[src/rtl/mantissa_multiplier_seq.sv]
// mantissa_multiplier_seq: radix-2 sequential shift-add significand multiplier.
// One partial product per CALC cycle; the MANT_W x MANT_W result is exact (2*MANT_W bits).
// Optional build macro MANT_MUL_EARLY_ZERO_EN: a zero operand skips CALC and goes
// straight to DONE with product=0.
module mantissa_multiplier_seq #(
  parameter int MANT_W = 24
) (
  input  logic                  clk,
  input  logic                  rst,
  input  logic                  start,
  input  logic [MANT_W-1:0]     mant_a,
  input  logic [MANT_W-1:0]     mant_b,
  output logic                  ready,
  output logic                  busy,
  output logic                  done,
  output logic [2*MANT_W-1:0]   product,
  output logic                  norm_shift
);

  localparam int CNT_W = $clog2(MANT_W+1);
  localparam logic [CNT_W-1:0] LAST = CNT_W'(MANT_W-1);

  typedef enum logic [1:0] {IDLE, CALC, DONE} state_t;

  state_t                state, state_nxt;
  logic [MANT_W-1:0]     mcand;
  logic [MANT_W-1:0]     mplier;
  logic [2*MANT_W-1:0]   acc;
  logic [2*MANT_W-1:0]   acc_step;
  logic [MANT_W:0]       upper_sum;
  logic [CNT_W-1:0]      cnt;
  logic                  zero_op;

`ifdef MANT_MUL_EARLY_ZERO_EN
  assign zero_op = (mant_a == '0) || (mant_b == '0);
`else
  assign zero_op = 1'b0;
`endif

  assign ready = (state == IDLE);
  assign busy  = (state == CALC);
  assign done  = (state == DONE);

  // One shift-add step: add multiplicand into the upper half keeping the carry,
  // then the carry drops into the MSB as the whole accumulator shifts right.
  always_comb begin
    upper_sum = {1'b0, acc[2*MANT_W-1:MANT_W]} + (mplier[0] ? {1'b0, mcand} : '0);
    acc_step  = {upper_sum, acc[MANT_W-1:1]};
  end

  // State register; reset wins over everything including start.
  always_ff @(posedge clk) begin
    if (rst) state <= IDLE;
    else     state <= state_nxt;
  end

  // Next-state: IDLE->CALC on start (or ->DONE on zero operand when enabled),
  // CALC->DONE after the last iteration, DONE->IDLE always.
  always_comb begin
    state_nxt = state;
    case (state)
      IDLE:    if (start) state_nxt = zero_op ? DONE : CALC;
      CALC:    if (cnt == LAST) state_nxt = DONE;
      DONE:    state_nxt = IDLE;
      default: state_nxt = IDLE;
    endcase
  end

  // Datapath: operand capture in IDLE, iteration in CALC, result latch on DONE entry.
  always_ff @(posedge clk) begin
    if (rst) begin
      mcand      <= '0;
      mplier     <= '0;
      acc        <= '0;
      cnt        <= '0;
      product    <= '0;
      norm_shift <= 1'b0;
    end else begin
      case (state)
        IDLE: if (start) begin
          mcand  <= mant_a;
          mplier <= mant_b;
          acc    <= '0;
          cnt    <= '0;
          if (zero_op) begin
            product    <= '0;
            norm_shift <= 1'b0;
          end
        end
        CALC: begin
          acc    <= acc_step;
          mplier <= mplier >> 1;
          cnt    <= cnt + 1'b1;
          if (cnt == LAST) begin
            product    <= acc_step;
            norm_shift <= acc_step[2*MANT_W-1];
          end
        end
        default: ;
      endcase
    end
  end

endmodule
[config.mk]
export PLATFORM = asap7
export DESIGN_NAME = mantissa_multiplier_seq
export DESIGN_NICKNAME = d
export VERILOG_FILES = /design/src/rtl/mantissa_multiplier_seq.sv
export SDC_FILE = /design/constraint.sdc
export NUM_CORES = 1
export LEC_CHECK = 0
export ABC_AREA = 1
export BUFFER_PORTS_ARGS = -buffer_cell BUFx2_ASAP7_75t_R
export CAP_MARGIN = 15
export CORE_MARGIN = 0.5
export CORE_UTILIZATION = 34
export CORNER = WC
export CTS_CLUSTER_DIAMETER = 15
export DETAILED_ROUTE_END_ITERATION = 8
export PLACE_DENSITY = 0.49
export REMOVE_ABC_BUFFERS = 1
export SLEW_MARGIN = 5
export SYNTH_ARGS = -nofsm -noshare
export SYNTH_HDL_FRONTEND = slang
export SYNTH_SLANG_ARGS = --single-unit
[constraint.sdc]
# times in ps, capacitances in fF
create_clock -name clk -period 663 [get_ports clk]
set_input_delay 33.15 -clock clk [delete_from_list [all_inputs] [get_ports clk]]
set_output_delay 33.15 -clock clk [all_outputs]
set_load 1 [all_outputs]
==> results of run 1 <==
cell families after synthesis:
group | Yosys count
compound gates | 327
simple gates | 308
buf+inv | 241
flops | 150
xor+xnor | 35
fa+ha+maj | 1
worst max-delay path: stages, from the launching register on:
cell and delay (ps):
DFFHQNx1 123, INVx1 105, NOR2x2 79, BUFx3 80, BUFx2 54
metal layers:
layer	up-vias	part of all wire (%)	GRT usage [%]
M7	-	0	0
M6	0	0	0
M5	0	1.8	1.77
M4	67	4.3	2.12
M3	255	48	15.8
M2	4942	46	20.1
M1	3819	-	-
worst min path at each step:
stage / start / slack [ps] / end
detailed placement: mant_b[6] / 83 / mplier[6]
floorplan: rst / 24 / acc[36]
CTS: mant_b[0] / 0.7 / mplier[0]
finish: mant_a[3] / 8 / mcand[3]
global route: mant_a[16] / 0.03 / mcand[16]
global placement: mant_b[8] / 82 / mplier[8]
per-stage QoR:
stage / hold WS [ps] / util (%)
finish: 7.93 / 40.5
global route: 0.0343 / 40.5
CTS: 0.697 / 40.3
detailed placement: 83.0 / 36.4
global placement: 82.1 / 36.4
floorplan: 24.5 / -
registers in the layout, summed over array words and instances, names as in the netlist:
register,count
mcand,24
cnt,5
mplier,24
state,2
acc,47
product,48
what timing repair did:
| action | in CTS | in global routing |
|---|---|---|
| hold buffers | 116 | 9 |
| resized for setup | 1 | 1 |
| hold endpoints to repair | 52 | 9 |
| endpoints found under the setup margin | 1 | 19 |
cells in the final DEF (no fill, tap or decap), types with 7 or more instances in the layout:
| cell type | synthesis | routed |
|---|---|---|
| NOR2x2 | 6 | 7 |
| NOR2x1 | 102 | 101 |
| INVx1 | 164 | 161 |
| XOR2x2 | 33 | 33 |
| AO21x1 | 63 | 62 |
| NOR3x1 | 7 | 7 |
| NAND2x1 | 90 | 90 |
| AND2x2 | 65 | 65 |
| OAI21x1 | 40 | 40 |
| OR4x1 | 10 | 10 |
| AOI221x1 | 21 | 21 |
| OA21x2 | 89 | 89 |
| OA211x2 | 17 | 17 |
| AOI21x1 | 63 | 63 |
| BUFx2 | 70 | 236 |
| BUFx10 | 0 | 17 |
| AND3x1 | 13 | 13 |
| DFFHQNx1 | 150 | 149 |
| AO32x1 | 29 | 29 |
where the power goes:
group / total, mW / internal (mW) / switching (mW) / leakage [nW]
clock network: 0.212 / 0.125 / 0.0871 / 111
registers: 0.223 / 0.218 / 0.00446 / 390
logic: 0.0598 / 0.0284 / 0.0298 / 1470
total: 0.495 / 0.372 / 0.121 / 1970
area by class of cell:
type                       instances  area [um2]
sequential                       150        43.8
inverter                         166        7.39
tap                              142        4.14
clock buffer                      25        4.94
fill                            1932         221
clock inverter                     7       0.846
timing repair buffer             241        17.8
multi-input combinational        671        71.5
==> run metrics, run 1 <==
synthesized area about 130 um2; crit path time final roughly 610 ps; most frequent cells after synthesis 164 x INVx1, 150 x DFFHQNx1, 102 x NOR2x1, 90 x NAND2x1, 89 x OA21x2; Synth top area share roughly 34%; Num CTS Buffers 17; routed vias 9083; Layout Nets roughly 1300; RSZ-0062 raised after global routing false; Ys Warns 1; Fin Setup TNS 0 ps; sequential area share after synthesis approximately a third; Leakage Power 1970 nW; CTS H-tree depth 4; DR WL/cell roughly 1.9 um; grt ovf 0; post-synthesis sequential element count 150; VDD IR max around 1.4 mV; synth top area cells DFFHQNx1 34%, OA21x2 7.1%, NOR2x1 6.9%; Antenna Violating Nets Remaining 0; largest net degree at the start of global routing 75; ratio of cells with drive above 1 in the final layout between 30% and 40%; Worst Path Required 630 ps; Reg2Reg Capture Point acc[45]; Final GP Congestion approximately 0.55; Clock Skew around 8.9 ps; Vias/cell about 6.5; Reg-to-Reg Start mplier[0]; Setup crit end busy; Ports roughly 100; f_max between 1500 and 2000 MHz; IO buf count between 100 and 150; Power Dens Cells roughly 3300 nW/um2; Setup Fix Bufs, Post-CTS 0; Die W around 20 um; Clock Tree Root BUFx4; Remaining DRCs 0; CTS Buffer Depth 2; Slew Limit Fails 0; Main synth FF type DFFHQNx1; row count 71; final hold violations 0; dpl hpwl around 1900 um; starting density of the core between 30 and 40%; Routed WL 2710 um; critical path endpoint category primary output; vias in the first global route 8597; most common cell in the synthesized netlist INVx1; drt first pass iters 4; 1st-iter DRT viols between 100 and 150; Tcrit/Tclk final between 90% and 100%; r2r worst-path depth 12; Final WS setup a little under 50 ps; global-route wire length before repair about 4300 um; Simple-Gate Fraction of Synth Area about 22%; Core ar. roughly 370 um2; WL M3 between 1000 and 1500 um; average cell area after synthesis roughly 0.12 um2; Worst-Skew Late Latency between 100 and 150 ps; signal arrival time at the worst endpoint 581 ps; # setup viols final 0; worst slack at placement 31.4 ps; worst reg-to-reg setup slack between 50 and 60 ps; post-layout instance area 150 um2; Syn-to-layout area delta 17.1%; Slew Limit Headroom 17.9%; cell count after synthesis about 1100; HP Class input port to flip-flop; area leader, netlist DFFHQNx1; crit-path max FO 16; Die Ht approximately 20 um; Compound-Gate Fraction of Synth Area 28.9%; placed inst area between 100 and 150 um2; CTS tree done; outcome finished, final reports clean; wl on M2 1250 um; Post-Place Cells about 1200; hold depth 4; xor and xnor fraction of the mapped netlist area around 4.4%; n_diodes 0; Overall Power 0.495 mW; main combinational cell family by area after synthesis compound AO/OA/AOI/OAI gates; total global-route track usage 8.15%; Post-synth ARST share 0%; Die Area between 400 and 500 um2; Max-Cap Viols 0; area share of fa/ha/maj cells after synthesis 0.159%; worst-margin pin slew around 260 ps; Clock transition at path regs around 24 ps; CP startpoint kind flip-flop; Unique masters post-synth 34; clk sinks 150; Non-Filler Instances approximately 1400; critical path type flip-flop to primary output; Worst Setup SP state[1]; WL M4 around 120 um
Note: power is estimated with default switching activity, not from simulation.
==> run 2, diff against run 1 <==
--- a/config.mk
+++ b/config.mk
@@ -11,6 +11,7 @@
 export CORE_MARGIN = 0.5
 export CORE_UTILIZATION = 34
 export CORNER = WC
+export CTS_BUF_LIST = BUFx4_ASAP7_75t_R BUFx8_ASAP7_75t_R
 export CTS_CLUSTER_DIAMETER = 15
 export DETAILED_ROUTE_END_ITERATION = 8
 export PLACE_DENSITY = 0.49
==> run metrics, run 2 (same netlist as run 1, synthesis figures left out) <==
outcome finished, final reports clean (unchanged); leading cell types in the layout, fill and taps excluded 198 x BUFx2, 161 x INVx1, 149 x DFFHQNx1 (was 236 x BUFx2, 161 x INVx1, 149 x DFFHQNx1); Reg-to-Reg Start mplier[0] (unchanged); Setup Fix Bufs, Post-CTS 0 (unchanged); Clock Skew 8.79 ps (was 8.91 ps); DR WL/cell 1.97 um (was 1.93 um); most common cell after layout, fill and taps aside BUFx2 (unchanged); Reg2Reg Capture Point acc[45] (unchanged); Die Ht 20.4 um (unchanged); hold depth 5 (was 4); Routed WL 2690 um (was 2710 um); final core occ 39.5% (was 40.5%); CP startpoint kind flip-flop (unchanged); routed vias 8946 (was 9083); IO buf count 102 (unchanged); ratio of cells with drive above 1 in the final layout 37.7% (was 39.5%); Max-Cap Viols 0 (unchanged); Largest Register product (unchanged); drt first pass iters 4 (unchanged); CTS tree done (unchanged); n_diodes 0 (unchanged); flip-flop count of the largest register after layout 48 (unchanged); Worst-Skew Late Latency 120 ps (was 128 ps); Core ar. 372 um2 (unchanged); Final WS setup 53.9 ps (was 48.6 ps); register area 43.8 um2 (unchanged); Tcrit/Tclk final 91.9% (was 92.7%); VDD IR max 1.17 mV (was 1.39 mV); Slew Limit Headroom 17.7% (was 17.9%); starting density of the core 34.6% (unchanged); hold path start mant_b[20] (was mant_a[3]); r2r worst-path depth 12 (unchanged); Filler cells 1942 (was 1932); Syn-to-layout area delta 14.2% (was 17.1%); Die W 20.4 um (unchanged); Antenna Violating Nets Remaining 0 (unchanged); critical path type flip-flop to flip-flop (was flip-flop to primary output); CTS Buffer Depth 2 (unchanged); CTS H-tree depth 4 (unchanged); 1st-iter DRT viols 125 (was 130); crit path time final 609 ps (was 614 ps); row count 71 (unchanged); hold worst-path end mplier[20] (was mcand[3]); f_max 1640 MHz (was 1630 MHz); total global-route track usage 8.06% (was 8.15%); worst slack at placement 31.4 ps (unchanged); Vias/cell 6.55 (was 6.48); Num CTS Buffers 17 (unchanged); Power Dens Cells 3070 nW/um2 (was 3290 nW/um2); dpl hpwl 1870 um (unchanged); final hold violations 0 (unchanged); largest net degree at the start of global routing 75 (unchanged); HP Class input port to flip-flop (unchanged); Slew Limit Fails 0 (unchanged); Remaining DRCs 0 (unchanged); worst reg-to-reg setup slack 54 ps (about the same); Leakage Power 1900 nW (was 1970 nW); global-route wire length before repair 4220 um (was 4270 um); critical path endpoint category flip-flop (was primary output); Worst Path Required 754 ps (was 630 ps); worst-margin pin slew 263 ps (about the same); Fin Setup TNS 0 ps (unchanged); Top Registers product: 48 flops, acc: 47 flops (unchanged); Layout Nets 1263 (was 1299); grt ovf 0 (unchanged); crit-path max FO 19 (was 16); multi-input logic area 71.5 um2 (unchanged); Clock transition at path regs 28 ps (was 24 ps); # setup viols final 0 (unchanged); Die Area 418 um2 (unchanged); Ports 103 (unchanged); signal arrival time at the worst endpoint 700 ps (was 581 ps); clk sinks 150 (unchanged); RSZ-0062 raised after global routing false (unchanged); vias in the first global route 8465 (was 8597); Final GP Congestion 0.550 (unchanged); Clock Tree Root BUFx4 (unchanged)
==> run 2: worst max-delay path by stage <==
stage	startpoint	to	slack, ps	cells past startpoint
finish	mplier[0]	acc[45]	54	12
global route	mplier[0]	acc[45]	22	12
CTS	state[1]	busy	20	4
detailed placement	state[1]	product[25]	31	5
global placement	state[1]	product[25]	40	5
floorplan	state[1]	state[0]	-354	4
==> run 2: worst max-delay path, cell delays in order (launching register included) <==
cell and delay [ps]:
DFFHQNx2 113, BUFx6f 60, INVx3 40, AND3x1 65, NOR2x1 55, NAND2x1 53, NOR2x1 38, NAND2x1 26
AND2x2 36, INVx1 17, NOR3x1 29, OAI21x1 22, AOI21x1 22
==> run 2: cell type report <==
type / count / share of cell area [%]
Timing Repair Buffer: 205 / 10.4
Multi-Input combinational cell: 671 / 48.7
Tap cell: 142 / 2.82
Sequential cell: 150 / 29.8
Clock buffer: 22 / 2.47
Inverter: 166 / 5.04
Clock inverter: 10 / 0.736
==> run 2: metal layers <==
metal / up-vias / wire length, um / track usage, %
M5: 0 / 50 / 1.69
M2: 4878 / 1250 / 19.9
M6: 0 / 0 / 0
M1: 3747 / - / -
M3: 251 / 1270 / 15.5
M4: 70 / 119 / 2.23
M7: - / 0 / 0
==> run 2: what timing repair did <==
action	4_1_cts	5_1_grt
setup endpoints to repair	1	15
hold buffers	86	3
resized for setup	1	1
endpoints found under the hold margin	52	3
==> run 2: per-stage QoR <==
step / hold WS, ps / cells / area, um2 / power [mW]
after floorplan: 24.5 / 987 / 122 / 0.268
after global placement: 82.1 / 1245 / 135 / 0.280
after detailed placement: 83.0 / 1245 / 135 / 0.280
after CTS: 0.680 / 1363 / 146 / 0.454
after global routing: 0.340 / 1366 / 147 / 0.464
final: 8.29 / 1366 / 147 / 0.451
==> run 2: power breakdown <==
part           switching (mW)  leakage (nW)  internal [mW]  total, mW
sequential            0.00443           390          0.218      0.223
clock                  0.0834          81.3         0.0881      0.172
combinational          0.0289          1430         0.0257     0.0561
total                   0.117          1900          0.332      0.451
==> run 3, diff against run 2 <==
--- a/config.mk
+++ b/config.mk
@@ -5,7 +5,6 @@
 export SDC_FILE = /design/constraint.sdc
 export NUM_CORES = 1
 export LEC_CHECK = 0
-export ABC_AREA = 1
 export BUFFER_PORTS_ARGS = -buffer_cell BUFx2_ASAP7_75t_R
 export CAP_MARGIN = 15
 export CORE_MARGIN = 0.5
==> run metrics, run 3 <==
Synth top area share 34.2% (was 34.1%); Num CTS Buffers 17 (unchanged); Post-Place Cells 1120 (was 1245); Largest Register product (unchanged); most common cell after layout, fill and taps aside BUFx2 (unchanged); placed inst area 129 um2 (was 135 um2); hold depth 4 (was 5); Clock transition at path regs 28 ps (about the same); 1st-iter DRT viols 131 (was 125); crit-path max FO 3 (was 19); Leakage Power 1860 nW (was 1900 nW); outcome finished with violations (was finished, final reports clean); Die Ht 20.4 um (about the same); most common cell in the synthesized netlist DFFHQNx1 (was INVx1); VDD IR max 1.25 mV (was 1.17 mV); Ys Warns 1 (unchanged); worst path cell trace OR3x1 -> FAx1 -> INVx1 -> OA21x2 -> OR3x1 -> AO33x2 -> AO221x1 -> AO21x1 -> OA21x2 -> XNOR2x1 -> AO32x1 (was BUFx6f -> INVx3 -> AND3x1 -> NOR2x1 -> NAND2x1 -> NOR2x1 -> NAND2x1 -> AND2x2 -> INVx1 -> NOR3x1 -> OAI21x1 -> AOI21x1); clk sinks 150 (unchanged); row count 71 (unchanged); CP startpoint kind flip-flop (unchanged); NetSw 0.128 mW (was 0.117 mW); Syn-to-layout area delta 10.8% (was 14.2%); Worst Path Required 775 ps (was 754 ps); Final GP Congestion 0.542 (was 0.550); CTS tree done (unchanged); Buf+Inv Stages, Crit Path 1 (was 3); IO buf count 102 (unchanged); most frequent cells after synthesis 150 x DFFHQNx1, 149 x BUFx2, 100 x INVx1, 83 x OA211x2, 62 x NAND2x1 (was 164 x INVx1, 150 x DFFHQNx1, 102 x NOR2x1, 90 x NAND2x1, 89 x OA21x2); Logic pwr share 12.8% (was 12.4%); n_diodes 0 (unchanged); Unique masters post-synth 43 (was 34); synth top area cells DFFHQNx1 34%, BUFx2 8.5%, OA211x2 7.6% (was DFFHQNx1 34%, OA21x2 7.1%, NOR2x1 6.9%); Slew Limit Fails 0 (unchanged); worst reg-to-reg setup slack -4 ps (was 54 ps); largest net degree at the start of global routing 69 (was 75); hold worst-path end mcand[23] (was mplier[20]); P_int 0.325 mW (was 0.332 mW); Reg2Reg Capture Point acc[43] (was acc[45]); Non-Filler Instances 1244 (was 1366); signal arrival time at the worst endpoint 779 ps (was 700 ps); Reg-to-Reg Start mplier[0] (unchanged); Power Dens Cells 3210 nW/um2 (was 3070 nW/um2); r2r worst-path depth 11 (was 12); area leader, netlist DFFHQNx1 (unchanged); Clock Tree Root BUFx4 (unchanged); Post-synth ARST share 0% (unchanged); leading cell types in the layout, fill and taps excluded 210 x BUFx2, 149 x DFFHQNx1, 98 x INVx1 (was 198 x BUFx2, 161 x INVx1, 149 x DFFHQNx1); grt ovf 0 (unchanged); RSZ-0062 raised after global routing true (was false); Worst-Skew Late Latency 121 ps (was 120 ps); Vias/cell 6.89 (was 6.55); post-synthesis sequential element count 150 (unchanged); max incr delay on CP 112 ps (was 113 ps); # setup viols final 3 (was 0); final core occ 38.2% (was 39.5%); Max-Cap Viols 0 (unchanged); Flop pwr share 50.4% (was 49.5%); Top Registers product: 48 flops, acc: 47 flops (unchanged); switching share of total power 28.2% (was 25.9%); flip-flop count of the largest register after layout 48 (unchanged); CTS H-tree depth 4 (unchanged); f_max 1500 MHz (was 1640 MHz); cell count after synthesis 1015 (was 1062); critical path type flip-flop to flip-flop (unchanged); final hold violations 0 (unchanged); DR WL/cell 2.05 um (was 1.97 um); routed vias 8576 (was 8946); global-route wire length before repair 4000 um (was 4220 um); HP Class input port to flip-flop (unchanged); Antenna Violating Nets Remaining 0 (unchanged); sequential area share after synthesis 34.2% (was 34.1%); Ports 103 (unchanged); Tcrit/Tclk final 101% (was 91.9%); Final WS setup -4.41 ps (was 53.9 ps); failing checks negative setup slack; clock group share of total power 36.8% (was 38.1%); Remaining DRCs 0 (unchanged); vias in the first global route 8013 (was 8465); crit path time final 667 ps (was 609 ps); average cell area after synthesis 0.126 um2 (was 0.121 um2); ratio of cells with drive above 1 in the final layout 48.8% (was 37.7%); post-layout instance area 141 um2 (was 147 um2); hold path start mant_a[23] (was mant_b[20]); Main synth FF type DFFHQNx1 (unchanged); delay-heaviest family, CP compound AO/OA/AOI/OAI gates (was simple AND/OR/NAND/NOR gates); critical path endpoint category flip-flop (unchanged); slowest CP cell DFFHQNx3 (was DFFHQNx2); worst-margin pin slew 233 ps (was 263 ps); dpl hpwl 1750 um (was 1870 um); Routed WL 2560 um (was 2690 um); total global-route track usage 7.62% (was 8.06%); synthesized area 128 um2 (about the same); Core ar. 371 um2 (was 372 um2); Die W 20.4 um (about the same); Clock Skew 9.23 ps (was 8.79 ps); Fin Hold WS 12.3 ps (was 8.29 ps); CTS Buffer Depth 2 (unchanged); starting density of the core 34.5% (was 34.6%); Slew Limit Headroom 27.2% (was 17.7%); drt first pass iters 4 (unchanged); Layout Nets 1141 (was 1263); Die Area 415 um2 (was 418 um2)
-- run 3: worst max-delay path by stage --
stage	from	end	slack, ps	cells after the start
finish	mplier[0]	acc[43]	-4	11
global route	mplier[0]	acc[43]	-20	11
CTS	mplier[0]	acc[43]	-7	11
detailed placement	mplier[0]	acc[47]	-14	11
global placement	mplier[0]	acc[44]	-9	10
floorplan	mplier[0]	acc[43]	-350	11
-- run 3: layout make-up --
cell class	count	area, um2
repair buffers	222	16.6
inverters	101	4.49
fillers	1893	229
clock inverters	15	2.70
flip-flops and latches	150	43.8
well taps	142	4.14
multi-input cells	597	66.9
clock buffers	17	2.90
-- run 3: cells by family after synthesis --
group | synth area share, %
flip-flops | 34.2
buffers and inverters | 13.4
XOR/XNOR | 6.78
AO/OA/AOI/OAI | 25.0
adder cells (fa/ha/maj) | 1.80
AND/OR/NAND/NOR | 18.8
-- run 3: stage by stage --
step	power, mW	setup TNS, ps	worst slack (ps)
floorplan	0.277	-24456	-350
global placement	0.288	-30.8	-9.25
detailed placement	0.288	-77.8	-13.7
CTS	0.458	-17.3	-6.55
global route	0.469	-160	-20.0
finish	0.455	-8.99	-4.41
-- run 3: worst register-to-register path: stages, from the launching register on --
cell and delay (ps):
DFFHQNx3 112, OR3x1 63, FAx1 51, INVx1 36, OA21x2 44, OR3x1 50
AO33x2 73, AO221x1 57, AO21x1 45, OA21x2 47, XNOR2x1 35, AO32x1 47
-- run 3: power groups by stage --
| stage | sequential [mW] | combinational, mW | clock (mW) |
|---|---|---|---|
| 6_report | 0.229 | 0.0584 | 0.167 |
| 3_5_place_dp | 0.237 | 0.0516 | 0 |
| 4_1_cts | 0.229 | 0.0586 | 0.171 |
| 3_3_place_gp | 0.237 | 0.0515 | 0 |
| 2_1_floorplan | 0.238 | 0.0384 | 0 |
| 5_1_grt | 0.229 | 0.0620 | 0.177 |
-- run 3: per-layer routing --
layer | up-vias | track usage (%) | wire, um
M1 | 3510 | - | -
M2 | 4728 | 18.4 | 1160
M3 | 260 | 15.1 | 1240
M4 | 78 | 1.68 | 105
M5 | 0 | 1.86 | 50
M6 | 0 | 0 | 0
M7 | - | 0 | 0
-- run 3: repair_timing --
item | 4_1_cts | 5_1_grt
setup buffers | 0 | 1
hold buffers | 88 | 3
hold endpoints to repair | 57 | 3
gates cloned | 0 | 0
pin swaps | 7 | 6
gates resized for setup | 2 | 2
setup endpoints to repair | 13 | 15
